`src/rtl/mr_pkg.sv`:
```
// Shared writeback definitions: default widths, the writeback request record and
// the modular age compare used by both the tag generator and the writeback arbiter.
package mr_pkg;

    localparam int DEFAULT_XLEN        = 32;
    localparam int DEFAULT_REGSEL_BITS = 5;
    localparam int DEFAULT_SEQ_BITS    = 4;

    typedef struct packed {
        logic [DEFAULT_REGSEL_BITS-1:0] regsel;
        logic [DEFAULT_XLEN-1:0]        val;
        logic [DEFAULT_SEQ_BITS-1:0]    seq;
    } wb_req_t;

    // Tags wrap, so a is older than b when the top tag bit of (a - b) mod 2^bits is set.
    function automatic logic is_older(input logic [31:0] a, input logic [31:0] b, input int bits);
        logic [31:0] mask;
        logic [31:0] diff;
        mask = (32'd1 << bits) - 32'd1;
        diff = (a - b) & mask;
        return diff >= (32'd1 << (bits - 1));
    endfunction

endpackage

```
`src/rtl/mr_wb_grant.sv`:
```
// Combinational two-way grant between the execute and memory result paths,
// favouring whichever result was issued first.
module mr_wb_grant
    import mr_pkg::*;
#(
    parameter int SEQ_BITS = DEFAULT_SEQ_BITS
) (
    input  logic                rst,
    input  logic                ex_valid,
    input  logic [SEQ_BITS-1:0] ex_seq,
    input  logic                mem_valid,
    input  logic [SEQ_BITS-1:0] mem_seq,
    output logic                ex_grant,
    output logic                mem_grant
);

    logic ex_first;

    // Equal tags never compare as older, so that illegal case falls through to mem.
    always_comb begin
        ex_first  = is_older(32'(ex_seq), 32'(mem_seq), SEQ_BITS);
        ex_grant  = 1'b0;
        mem_grant = 1'b0;
        if (!rst) begin
            if (ex_valid && (!mem_valid || ex_first)) begin
                ex_grant = 1'b1;
            end else if (mem_valid) begin
                mem_grant = 1'b1;
            end
        end
    end

endmodule

```
`src/rtl/mr_wb_arb.sv`:
```
// Writeback arbiter: shares the single register-file write port between execute and
// load results in issue order, with a registered write port and a retire counter.
module mr_wb_arb
    import mr_pkg::*;
#(
    parameter int XLEN        = DEFAULT_XLEN,
    parameter int REGSEL_BITS = DEFAULT_REGSEL_BITS,
    parameter int SEQ_BITS    = DEFAULT_SEQ_BITS
) (
    input  logic                   clk,
    input  logic                   rst,
    input  logic                   ex_valid,
    output logic                   ex_ready,
    input  logic [REGSEL_BITS-1:0] ex_reg,
    input  logic [XLEN-1:0]        ex_val,
    input  logic [SEQ_BITS-1:0]    ex_seq,
    input  logic                   mem_valid,
    output logic                   mem_ready,
    input  logic [REGSEL_BITS-1:0] mem_reg,
    input  logic [XLEN-1:0]        mem_val,
    input  logic [SEQ_BITS-1:0]    mem_seq,
    output logic                   wb_valid,
    output logic [REGSEL_BITS-1:0] wb_reg,
    output logic [XLEN-1:0]        wb_val,
    output logic [31:0]            retire_count
);

    logic                   ex_grant;
    logic                   mem_grant;
    logic                   any_grant;
    logic                   writes_reg;
    logic [REGSEL_BITS-1:0] sel_reg;
    logic [XLEN-1:0]        sel_val;

    mr_wb_grant #(
        .SEQ_BITS (SEQ_BITS)
    ) u_grant (
        .rst       (rst),
        .ex_valid  (ex_valid),
        .ex_seq    (ex_seq),
        .mem_valid (mem_valid),
        .mem_seq   (mem_seq),
        .ex_grant  (ex_grant),
        .mem_grant (mem_grant)
    );

    assign ex_ready  = ex_grant;
    assign mem_ready = mem_grant;

    always_comb begin
        any_grant  = ex_grant | mem_grant;
        sel_reg    = mem_grant ? mem_reg : ex_reg;
        sel_val    = mem_grant ? mem_val : ex_val;
        writes_reg = any_grant && (sel_reg != '0);
    end

    // Writes to x0 retire and count but never strobe the register file.
    always_ff @(posedge clk) begin
        if (rst) begin
            wb_valid     <= 1'b0;
            wb_reg       <= '0;
            wb_val       <= '0;
            retire_count <= '0;
        end else begin
            wb_valid <= writes_reg;
            if (writes_reg) begin
                wb_reg <= sel_reg;
                wb_val <= sel_val;
            end
            if (any_grant) begin
                retire_count <= retire_count + 32'd1;
            end
        end
    end

    always_ff @(posedge clk) begin
        if (!rst && ex_valid && mem_valid) begin
            assert (ex_seq != mem_seq)
                else $error("mr_wb_arb: execute and memory results carry the same tag");
        end
    end

endmodule

```
`config.mk`:
```
export PLATFORM = ihp-sg13g2
export DESIGN_NAME = mr_wb_arb
export DESIGN_NICKNAME = d
export VERILOG_FILES = /design/src/rtl/mr_pkg.sv /design/src/rtl/mr_wb_grant.sv /design/src/rtl/mr_wb_arb.sv
export SDC_FILE = /design/constraint.sdc
export NUM_CORES = 1
export LEC_CHECK = 0
export ABC_CLOCK_PERIOD_IN_PS = 1700
export BUFFER_PORTS_ARGS = -buffer_cell sg13g2_buf_4
export CAP_MARGIN = 20
export CELL_PAD_IN_SITES_DETAIL_PLACEMENT = 1
export CELL_PAD_IN_SITES_GLOBAL_PLACEMENT = 2
export CORE_ASPECT_RATIO = 0.75
export CORE_MARGIN = 22
export CORE_UTILIZATION = 31
export DETAILED_ROUTE_END_ITERATION = 7
export PLACE_DENSITY = 0.93
export SETUP_SLACK_MARGIN = 0.5
export SYNTH_ARGS = -nofsm -noshare
export SYNTH_HDL_FRONTEND = slang
export SYNTH_SLANG_ARGS = --single-unit
```
`constraint.sdc`:
```
create_clock -name clk -period 1.7 [get_ports clk]
set_clock_uncertainty 0.15 [all_clocks]
set_input_delay 0.17 -clock clk [delete_from_list [all_inputs] [get_ports clk]]
set_output_delay 0.17 -clock clk [all_outputs]
set_load 0.05 [all_outputs]
```
# After elaboration in Yosys (flattened, before gate mapping)

Index checks and enable logic that the tools add are counted.
Widths: inputs -> output; s select.

Add/sub/neg operators: 2
Muxes and demuxes: 7
Reductions and logical operators: 5
Bitwise operators: 1
$lt $le $gt $ge: 1

Operator list:

| cell                  | number |
|---|---|
| $add 32x1->32 const B | 1 |
| $mux 32               | 1 |
| $mux 1                | 5 |
| $mux 5                | 1 |
| $reduce_bool 5->1     | 1 |
| $ge 4x4->1 const B    | 1 |
| $sub 4x4->4           | 1 |
| $logic_and 1x1->1     | 2 |
| $logic_not 1->1       | 1 |
| $logic_or 1x1->1      | 1 |
| $or 1x1->1            | 1 |

Register bits: 70
Input port bits: 86
Logic and storage cells: 20
Output and inout bits: 72

# Depth between registers and ports, before layout

Gate-level depths: netlist of run 1.

Depth in word-level cells: 9
Depth in mapped cells: 12
Mapped depth without buffers: 9

# By module

From an unflattened synthesis of run 1, not the netlist that was laid out.

Cell total of the unflattened synthesis: 447
Area total of the unflattened synthesis: 7068.9 sq um

Modules (own cells, without submodules):

| module      | area each (sq um) | cells each | sequential area each (sq um) | times used |
|---|---|---|---|---|
| mr_wb_arb   | 6813.1            | 422        | 3429.2                       | 1 |
| mr_wb_grant | 255.8             | 25         | 0.0                          | 1 |

# Worst setup path after synthesis of run 1

Ideal clock, no wire load.

Kind: register -> register
Start point: register retire_count[0]
End point: register retire_count[26]
Slack: -51 ps
Required time: 1428 ps
Data arrival time: 1479 ps
Stages on the path, launching flop included: 8
Clock period less this slack: 1751 ps
Cell sequence: dfrbpq_1 nand3_1 nor4_1 and4_2 and2_1 nand4_1 xor2_1 nor2_1

Word-level cells in the longest chain between the ends: 1

RTL lines:

| what                     | line            | source |
|---|---|---|
| start: declaration       | mr_wb_arb.sv:25 | `output logic [31:0] retire_count` |
| start signal: assignment | mr_wb_arb.sv:71 | `retire_count <= retire_count + 32'd1;` |
| $add 32x1->32            | mr_wb_arb.sv:71 |  |

Every way passes these cells.
A chain may end at the register's enable or synchronous reset.

# Worst setup path in the final report of run 1

Start point: register retire_count[2]
End point: register retire_count[29]

Same word-level chain as after synthesis.

==> reports/results.ini, run 1 <==
[synth]
synth_area_leader_cell = dfrbpq_1
synth_top_area_frac = 0.523
syn_inst = 397
yosysMostFrequentCell = nor2_1
synth_seq_cells = 70
synth_area_leaders = dfrbpq_1 (52%), nor3_1 (9.4%), nor2_1 (7.9%)
ys.flop_type = dfrbpq_1
seq_area_frac_synth = 0.523
post_synth.cell_area_avg_um2 = 16.5
synth.top_cells.by_count = nor2_1 (71), dfrbpq_1 (70), nor3_1 (68)
syn_area_um2 = 6550
synth_cell_types = 30
yosysWarnings = 1

[die]
row_count = 33
die_y_um = 170
taps = 0
start_util = 0.314
core_area_um2 = 20900
ios = 158
die_area_um2 = 36000
die_w_um = 212

[worst_setup_path]
start_kind = register
critPathTopFamily = simple AND/OR/NAND/NOR gates
path_depth = 10
critPathSlowestCell = nor4_2
rr_worst_depth = 10
crit_fanout = 3
path_buf_inv = 4
required_ns = 1.73
cp-end-kind = register
cpPeakStageDelay_ns = 0.22
crit_path_frequent_cell = buf_1
worstPathCellList = nand3_1 -> buf_1 -> nor4_2 -> buf_1 -> nand4_1 -> nor4_2 -> buf_1 -> buf_2 -> xnor2_1 -> nor2_1
setup.worst_path.class = register to register
worst_ep_arrival_time_ns = 1.72

[run_status]
violations = max-fanout violations
status = finished with violations

[sta]
period_needed_ns = 1.69
fin_ws_ns = 0.0134
min_period_over_period = 0.992
slew_headroom = 0.898
worstMarginPinSlew_ns = 0.255
fin_setup_tns_ns = 0
rsz0062_at_grt = yes
setup_violations = 0
slew_viol_final = 0
max_clock_freq_mhz = 593
drv_fanout = 1
final-hold-violation-count = 0

[grt]
gr-total-overflow = 0
grt_pass1_vias = 4570
grt_pass1_wl_um = 35900
grt_max_degree = 17
antenna_found_initial = 0
grt.total_usage = 0.0910

[clock_network]
cts_root_buf = buf_8
clk_pin_slew_worst_paths_ns = 0.03
htreeDepth = 4
insertion_delay_ns = 0.30
numCtsBuffers = 17
cts_tree = built
clockBufferDepth = 2
cts.sinks = 70

[layout]
layout-drive-gt1-share = 0.436
diodes = 0
area_delta_synth_final_pct = 104
fin_nets = 882

[placement]
place_congestion = 0.586
dpl.hpwl_um = 16700
portBuffers = 157
place_ws_ns = -0.0567

[min_path]
hold_depth = 3
holdCritPathClass = input port to register

[power_and_ir_drop]
cellPowerDensity_nw_per_um2 = 410
p_leak_nw = 524
vdd_drop_max_mv = 12.3

[detailed_routing]
vias = 4467
detail_route.wl_per_cell_um = 33.1
drt-total-wl_um = 26800
vias_per_cell = 5.52
antenna_left = 0
drtPass1Iterations = 4
drt_iter0_markers = 319
drcViolationCount = 0

[flow_run]
maxCapViolCount = 0

## cell type report
cell class	count	area, um^2
tie	70	508
clock inverter	10	54.4
timing repair buffer	340	4910
multi-input combinational	287	3550
sequential	70	3450
inverter	10	67.1
clock buffer	22	786
fill	1285	7560
## logic make-up after synthesis
family          count (synthesis)  share of synthesized area
compound gates                 19                     0.0282
mux                             5                     0.0138
buf+inv                        39                     0.0432
simple gates                  229                      0.315
other cells                     1                    0.00111
xor+xnor                       34                     0.0753
flops                          70                      0.523
## layout by cell type, fill, tap and decap left out, types with 25 or more instances in the layout
cell type	count
dfrbpq_1	56
buf_1	72
tiehi	70
nor3_1	43
buf_16	25
nor4_2	37
nor3_2	27
nor2_2	35
buf_4	157
nor2_1	36
dlygate4sd3_1	64
## metal layers
layer / GRT usage / wire length [um] / vias up
Metal5: 0 / 0 / -
Metal4: 0.00377 / 1490 / 0
Metal3: 0.120 / 9370 / 141
Metal2: 0.257 / 16000 / 2143
Metal1: - / - / 2183
## through the flow
step	cell area (um^2)	power [mW]	util	hold slack (ns)	instances
after floorplan	7220	2.74	-	0.161	466
after global placement	9720	3.04	0.465	0.150	650
after detailed placement	9720	3.06	0.465	0.158	650
after CTS	12500	5.35	0.598	0.000516	786
after global routing	13300	5.63	0.638	0.0161	809
final	13300	5.47	0.638	0.0184	809
## power by group
part / internal (mW) / switching [mW]
sequential: 2.34 / 0.0465
combinational: 0.495 / 0.485
clock: 1.46 / 0.643
## tightest hold or removal path: cells and delay by family
kind / cells / cell delay (ns)
AND/OR/NAND/NOR: 1 / 0.05
buffers and inverters: 2 / 0.21
## what timing repair did
action / 4_1_cts / 5_1_grt
gates resized for setup: 87 / 80
pin swaps: 46 / 33
cloned: 0 / 0
endpoints found under the hold margin: 34 / 12
hold buffers: 53 / 11
setup endpoints to repair: 64 / 67
setup buffers: 51 / 12
## path summary, 6_finish.rpt
kind                                                       to  slack [ns]                          from
worst max register to register  retire_count[29]$_SDFFE_PP0P_        0.01  retire_count[2]$_SDFFE_PP0P_
worst max-delay path            retire_count[29]$_SDFFE_PP0P_        0.01  retire_count[2]$_SDFFE_PP0P_
worst min register to register        wb_val[18]$_SDFFE_PP0P_        0.17       wb_val[18]$_SDFFE_PP0P_
worst min-delay path             retire_count[8]$_SDFFE_PP0P_        0.02                           rst
(Power assumes the default switching activity.)
==> run 2, diff against run 1 <==
--- a/config.mk
+++ b/config.mk
@@ -5,16 +5,16 @@
 export SDC_FILE = /design/constraint.sdc
 export NUM_CORES = 1
 export LEC_CHECK = 0
-export ABC_CLOCK_PERIOD_IN_PS = 1700
+export ABC_CLOCK_PERIOD_IN_PS = 1500
 export BUFFER_PORTS_ARGS = -buffer_cell sg13g2_buf_4
 export CAP_MARGIN = 20
 export CELL_PAD_IN_SITES_DETAIL_PLACEMENT = 1
 export CELL_PAD_IN_SITES_GLOBAL_PLACEMENT = 2
 export CORE_ASPECT_RATIO = 0.75
 export CORE_MARGIN = 22
-export CORE_UTILIZATION = 31
+export CORE_UTILIZATION = 28
 export DETAILED_ROUTE_END_ITERATION = 7
-export PLACE_DENSITY = 0.93
+export PLACE_DENSITY = 0.89
 export SETUP_SLACK_MARGIN = 0.5
 export SYNTH_ARGS = -nofsm -noshare
 export SYNTH_HDL_FRONTEND = slang
==> constraint.sdc (replaced) <==
create_clock -name clk -period 1.5 [get_ports clk]
set_clock_uncertainty 0.15 [all_clocks]
set_input_delay 0.15 -clock clk [delete_from_list [all_inputs] [get_ports clk]]
set_output_delay 0.15 -clock clk [all_outputs]
set_load 0.05 [all_outputs]
==> run 2 against run 1 <==
Sequential share of layout area is 2.4 points lower. Worst hold slack worse by 0.0058 ns. The run ends with max-fanout violations, negative setup slack unresolved. Largest power group unchanged. Die area is 8.2% higher. Routed wire length is 7.0% higher. Critical path type unchanged.
==> reports/results.ini, run 2 (same netlist as run 1, synthesis figures left out) <==
[die]
start_util = 0.289
core_area_um2 = 22600
row_count = 34
die_area_um2 = 38900
ios = 158
die_y_um = 176
taps = 0
die_w_um = 221

[grt]
grt_max_degree = 17
grt.total_usage = 0.0917
grt_pass1_wl_um = 38900
grt_pass1_vias = 4875
gr-total-overflow = 0
antenna_found_initial = 0

[clock_network]
cts_tree = built
cts_root_buf = buf_8
numCtsBuffers = 17
cts.sinks = 70
clk_pin_slew_worst_paths_ns = 0.03
htreeDepth = 4
insertion_delay_ns = 0.30
clockBufferDepth = 2

[sta]
period_needed_ns = 1.68
setup_violations = 22
slew_headroom = 0.896
max_clock_freq_mhz = 596
fin_ws_ns = -0.177
slew_viol_final = 0
rsz0062_at_grt = yes
final-hold-violation-count = 0
worstMarginPinSlew_ns = 0.262
min_period_over_period = 1.12
drv_fanout = 1
fin_setup_tns_ns = -2.41

[placement]
portBuffers = 157
place_congestion = 0.562
place_ws_ns = -0.230
postPlaceCellArea_um2 = 10000
dpl.hpwl_um = 16700

[detailed_routing]
drt-total-wl_um = 28700
drtPass1Iterations = 4
vias_per_cell = 5.47
detail_route.wl_per_cell_um = 34.9
vias = 4505
dr_wl_metal3_um = 9550
metal2_length_um = 17500
wl_metal4_um = 1600
drt_iter0_markers = 302
antenna_left = 0
drcViolationCount = 0

[min_path]
hp-start = mem_val[15]
hold_depth = 3
holdCritPathClass = input port to register

[worst_setup_path]
crit_fanout = 3
crit_start = retire_count[0]$_SDFFE_PP0P_
worstPathCellList = nand3_1 -> buf_4 -> nor4_2 -> buf_2 -> nand4_1 -> buf_4 -> buf_1 -> buf_8 -> nor2_2 -> xnor2_1 -> nor2_1
critPathSlowestCell = dfrbpq_2
cp-end-kind = register
rr_worst_depth = 11
start_kind = register
cpPeakStageDelay_ns = 0.20
setup.worst_path.class = register to register
r2r_start = retire_count[0]$_SDFFE_PP0P_
crit_path_frequent_cell = buf_4
worst_ep_arrival_time_ns = 1.70
required_ns = 1.53

[run_status]
status = finished with violations
violations = max-fanout violations, negative setup slack

[power_and_ir_drop]
pwr-share-clk = 0.377
internal_power_mw = 4.96
p_sw_frac = 0.217
vdd_drop_max_mv = 9.11
sequentialPowerShare = 0.428
power_switching_mw = 1.38
p_comb_frac = 0.194
cellPowerDensity_nw_per_um2 = 428
finalPower_mw = 6.34
p_leak_nw = 590

[flow_run]
maxCapViolCount = 0

[layout]
layout-drive-gt1-share = 0.508
layout_common_cells = buf_4 (116), buf_8 (79), tiehi (70), dlygate4sd3_1 (68), buf_1 (49)
utilization = 0.654
fin_nets = 896
diodes = 0
fin_area_um2 = 14800
area_delta_synth_final_pct = 126
layout_commonest_cell = buf_4

==> run 2: cell types whose count changed in the layout (fill, tap and decap cells not counted), moves of 3 or more <==
cell and delta:
buf_16 +14, nor3_1 -16, buf_2 +3, buf_4 -41, dfrbpq_1 -14, nor3_2 +16, buf_1 -23, buf_8 +57
dlygate4sd3_1 +4, dfrbpq_2 +14
==> run 2: path summary, 6_finish.rpt <==
kind | to | slack, ns
min | wb_val[15]$_SDFFE_PP0P_ | 0.01
max | retire_count[18]$_SDFFE_PP0P_ | -0.18
min reg2reg | wb_val[6]$_SDFFE_PP0P_ | 0.17
max reg2reg | retire_count[18]$_SDFFE_PP0P_ | -0.18
==> run 2: what timing repair did <==
action,4_1_cts,5_1_grt
hold endpoints to repair,35,2
hold buffers,66,2
pin swaps,23,38
resized for setup,211,106
gates cloned,0,0
endpoints found under the setup margin,92,109
setup buffers,23,18
==> run 2: critical path: cells and delay by family, from the launching register on <==
family,cells,cell delay (ns)
DFF,1,0.20
and+or+nand+nor,5,0.54
buffers and inverters,5,0.52
xor gates and xnor gates,1,0.14
==> run 2: area by class of cell <==
cell class / count / area (um^2)
fill: 1322 / 7840
clock buffer: 22 / 786
multi-input combinational: 287 / 3680
clock inverter: 10 / 54.4
inverter: 10 / 74.4
timing repair buffer: 354 / 6220
sequential: 70 / 3480
tie: 70 / 508
==> run 2: metrics by stage <==
stage | instances | hold slack [ns]
final | 823 | 0.0127
after CTS | 803 | 0.000890
after global placement | 682 | 0.149
after detailed placement | 682 | 0.156
after floorplan | 466 | 0.141
after global routing | 823 | -0.00915
==> run 2: power by group through the flow <==
stage | logic [mW] | registers [mW] | clock network [mW]
2_1_floorplan | 0.237 | 2.87 | 0
3_3_place_gp | 0.745 | 2.71 | 0
3_5_place_dp | 0.756 | 2.72 | 0
4_1_cts | 1.08 | 2.71 | 2.40
5_1_grt | 1.29 | 2.72 | 2.51
6_report | 1.23 | 2.72 | 2.39
==> run 2: metal layers <==
metal	global-route usage	part of all wire	vias up
Metal1	-	-	2211
Metal2	0.264	0.61	2164
Metal3	0.113	0.33	128
Metal4	0.00916	0.056	2
Metal5	0	0.000035	-
==> run 3, diff against run 2 <==
--- a/config.mk
+++ b/config.mk
@@ -5,16 +5,16 @@
 export SDC_FILE = /design/constraint.sdc
 export NUM_CORES = 1
 export LEC_CHECK = 0
-export ABC_CLOCK_PERIOD_IN_PS = 1500
+export ABC_CLOCK_PERIOD_IN_PS = 2000
 export BUFFER_PORTS_ARGS = -buffer_cell sg13g2_buf_4
 export CAP_MARGIN = 20
 export CELL_PAD_IN_SITES_DETAIL_PLACEMENT = 1
 export CELL_PAD_IN_SITES_GLOBAL_PLACEMENT = 2
 export CORE_ASPECT_RATIO = 0.75
 export CORE_MARGIN = 22
-export CORE_UTILIZATION = 28
+export CORE_UTILIZATION = 33
 export DETAILED_ROUTE_END_ITERATION = 7
-export PLACE_DENSITY = 0.89
+export PLACE_DENSITY = 0.95
 export SETUP_SLACK_MARGIN = 0.5
 export SYNTH_ARGS = -nofsm -noshare
 export SYNTH_HDL_FRONTEND = slang
==> constraint.sdc (replaced) <==
create_clock -name clk -period 2 [get_ports clk]
set_clock_uncertainty 0.15 [all_clocks]
set_input_delay 0.2 -clock clk [delete_from_list [all_inputs] [get_ports clk]]
set_output_delay 0.2 -clock clk [all_outputs]
set_load 0.05 [all_outputs]
==> run 3 against run 2 <==
The run ends with max-fanout violations unresolved. Routed wire length shrank 26%. Power decreased by 31%. Cell area decreased by 24%. Via count fell by 13%. Combinational power down 51%. Clock power decreased by 26%. Utilization decreased by 8.0 points. Critical path type unchanged.
==> reports/results.ini, run 3 (same netlist as run 1, synthesis figures left out) <==
[run_status]
status = finished with violations
violations = max-fanout violations

[grt]
antenna_found_initial = 0
grt_max_degree = 17
gr-total-overflow = 0
grt_pass1_wl_um = 31000
grt_pass1_vias = 4161
grt.total_usage = 0.0808

[clock_network]
cts.sinks = 70
clockBufferDepth = 2
htreeDepth = 4
numCtsBuffers = 17
cts_root_buf = buf_8
clk_pin_slew_worst_paths_ns = 0.03
insertion_delay_ns = 0.29
cts_tree = built

[layout]
fin_nets = 808
diodes = 0
n_fill_cell = 1321
layout_common_cells = buf_4 (158), buf_1 (72), tiehi (70), nor2_1 (67), nor3_1 (66)
layout_commonest_cell = buf_4
area_delta_synth_final_pct = 71.9
utilization = 0.574
multi_input_area_um2 = 2920
regArea_um2 = 3450
layout-drive-gt1-share = 0.320

[sta]
fin_setup_tns_ns = 0
period_needed_ns = 1.66
slew_headroom = 0.911
whs_ns = 0.00799
rsz0062_at_grt = yes
slew_viol_final = 0
max_clock_freq_mhz = 602
worstMarginPinSlew_ns = 0.223
min_period_over_period = 0.830
final-hold-violation-count = 0
drv_fanout = 1
setup_violations = 0

[power_and_ir_drop]
p_leak_nw = 540
sequentialPowerShare = 0.460
cellPowerDensity_nw_per_um2 = 390
p_sw_frac = 0.202
power_switching_mw = 0.888
pwr-share-clk = 0.404
internal_power_mw = 3.50
vdd_drop_max_mv = 8.29
p_comb_frac = 0.136

[worst_setup_path]
cp-end-kind = register
reg2reg_slack_ns = 0.34
cpPeakStageDelay_ns = 0.25
setup.worst_path.class = register to register
start_kind = register
crit_fanout = 4
rr_worst_depth = 9
critPathTopFamily = simple AND/OR/NAND/NOR gates
worst_ep_arrival_time_ns = 1.68
r2r_end = retire_count[26]$_SDFFE_PP0P_
worstPathCellList = nand3_1 -> buf_1 -> buf_2 -> nor4_2 -> and4_2 -> and2_2 -> nand4_1 -> xor2_1 -> nor2_1
r2r_start = retire_count[2]$_SDFFE_PP0P_
critPathSlowestCell = and4_2
required_ns = 2.01
path_buf_inv = 2

[min_path]
hold_depth = 3
holdCritPathClass = input port to register
hp-start = mem_val[16]
hold_end = wb_val[16]$_SDFFE_PP0P_

[detailed_routing]
vias = 3917
drt-total-wl_um = 21300
drtPass1Iterations = 4
vias_per_cell = 5.33
antenna_left = 0
drcViolationCount = 0
detail_route.wl_per_cell_um = 29.0
drt_iter0_markers = 181

[die]
row_count = 32
die_w_um = 207
ios = 158
start_util = 0.334
die_area_um2 = 34300
core_area_um2 = 19600
taps = 0
die_y_um = 166

[placement]
dpl.hpwl_um = 16200
portBuffers = 157
place_congestion = 0.554

[flow_run]
maxCapViolCount = 0

-- run 3: cell types whose count changed in the layout (fill, tap and decap cells not counted), moves of 20 or more --
cell / change
buf_16: -20
buf_1: +23
nor3_2: -39
nor2_1: +33
buf_8: -70
nor4_2: -31
dlygate4sd3_1: -53
nor3_1: +39
buf_4: +42
nor2_2: -33
nor4_1: +31
-- run 3: per-stage QoR --
stage | area [um^2] | power [mW] | setup WS, ns | cells
after detailed placement | 9470 | 2.56 | 0.209 | 639
after floorplan | 7110 | 2.31 | 0.367 | 466
after CTS | 10700 | 4.38 | 0.465 | 700
final | 11300 | 4.39 | 0.339 | 735
after global routing | 11300 | 4.53 | 0.203 | 735
after global placement | 9470 | 2.55 | 0.262 | 639
-- run 3: worst reg2reg max path, stage by stage, from the launching register on --
cell and delay, ns:
dfrbpq_2 0.19, nand3_1 0.12, buf_1 0.10, buf_2 0.08, nor4_2 0.16, and4_2 0.25, and2_2 0.14, nand4_1 0.14
xor2_1 0.13, nor2_1 0.07
-- run 3: power groups by stage --
stage,combinational [mW],sequential (mW),clock (mW)
floorplan,0.157,2.15,0
global placement,0.518,2.03,0
detailed placement,0.527,2.04,0
CTS,0.559,2.02,1.80
global route,0.642,2.02,1.87
finish,0.599,2.02,1.77
-- run 3: worst max path at each step --
stage                                 startpoint                             to  slack (ns)  cells after the start
global route        retire_count[2]$_SDFFE_PP0P_  retire_count[31]$_SDFFE_PP0P_        0.20                      9
global placement                       ex_seq[1]        wb_val[30]$_SDFFE_PP0P_        0.26                     11
CTS                                   mem_seq[2]                      mem_ready        0.46                     10
floorplan           retire_count[0]$_SDFFE_PP0P_  retire_count[31]$_SDFFE_PP0P_        0.37                      7
finish              retire_count[2]$_SDFFE_PP0P_  retire_count[26]$_SDFFE_PP0P_        0.34                      9
detailed placement                     ex_seq[1]        wb_val[28]$_SDFFE_PP0P_        0.21                     11
-- run 3: cell type report --
cell class / instances / area share
flip-flops and latches: 70 / 0.306
clock buffers: 22 / 0.0697
inverters: 10 / 0.00548
repair buffers: 266 / 0.309
tie cells: 70 / 0.0451
clock inverters: 10 / 0.00483
multi-input cells: 287 / 0.259
-- run 3: per-layer routing --
| layer | wire, um | global-route usage | vias up | share of wire |
|---|---|---|---|---|
| Metal1 | - | - | 2038 | - |
| Metal2 | 12600 | 0.216 | 1824 | 0.59 |
| Metal3 | 8370 | 0.118 | 55 | 0.39 |
| Metal4 | 369 | 0 | 0 | 0.017 |
| Metal5 | 0 | 0 | - | 0 |
-- run 3: timing repair --
item / 4_1_cts / 5_1_grt
pin swaps: 18 / 26
endpoints found under the setup margin: 41 / 53
hold buffers: 11 / 4
resized for setup: 15 / 43
setup buffers: 18 / 31
endpoints found under the hold margin: 11 / 3
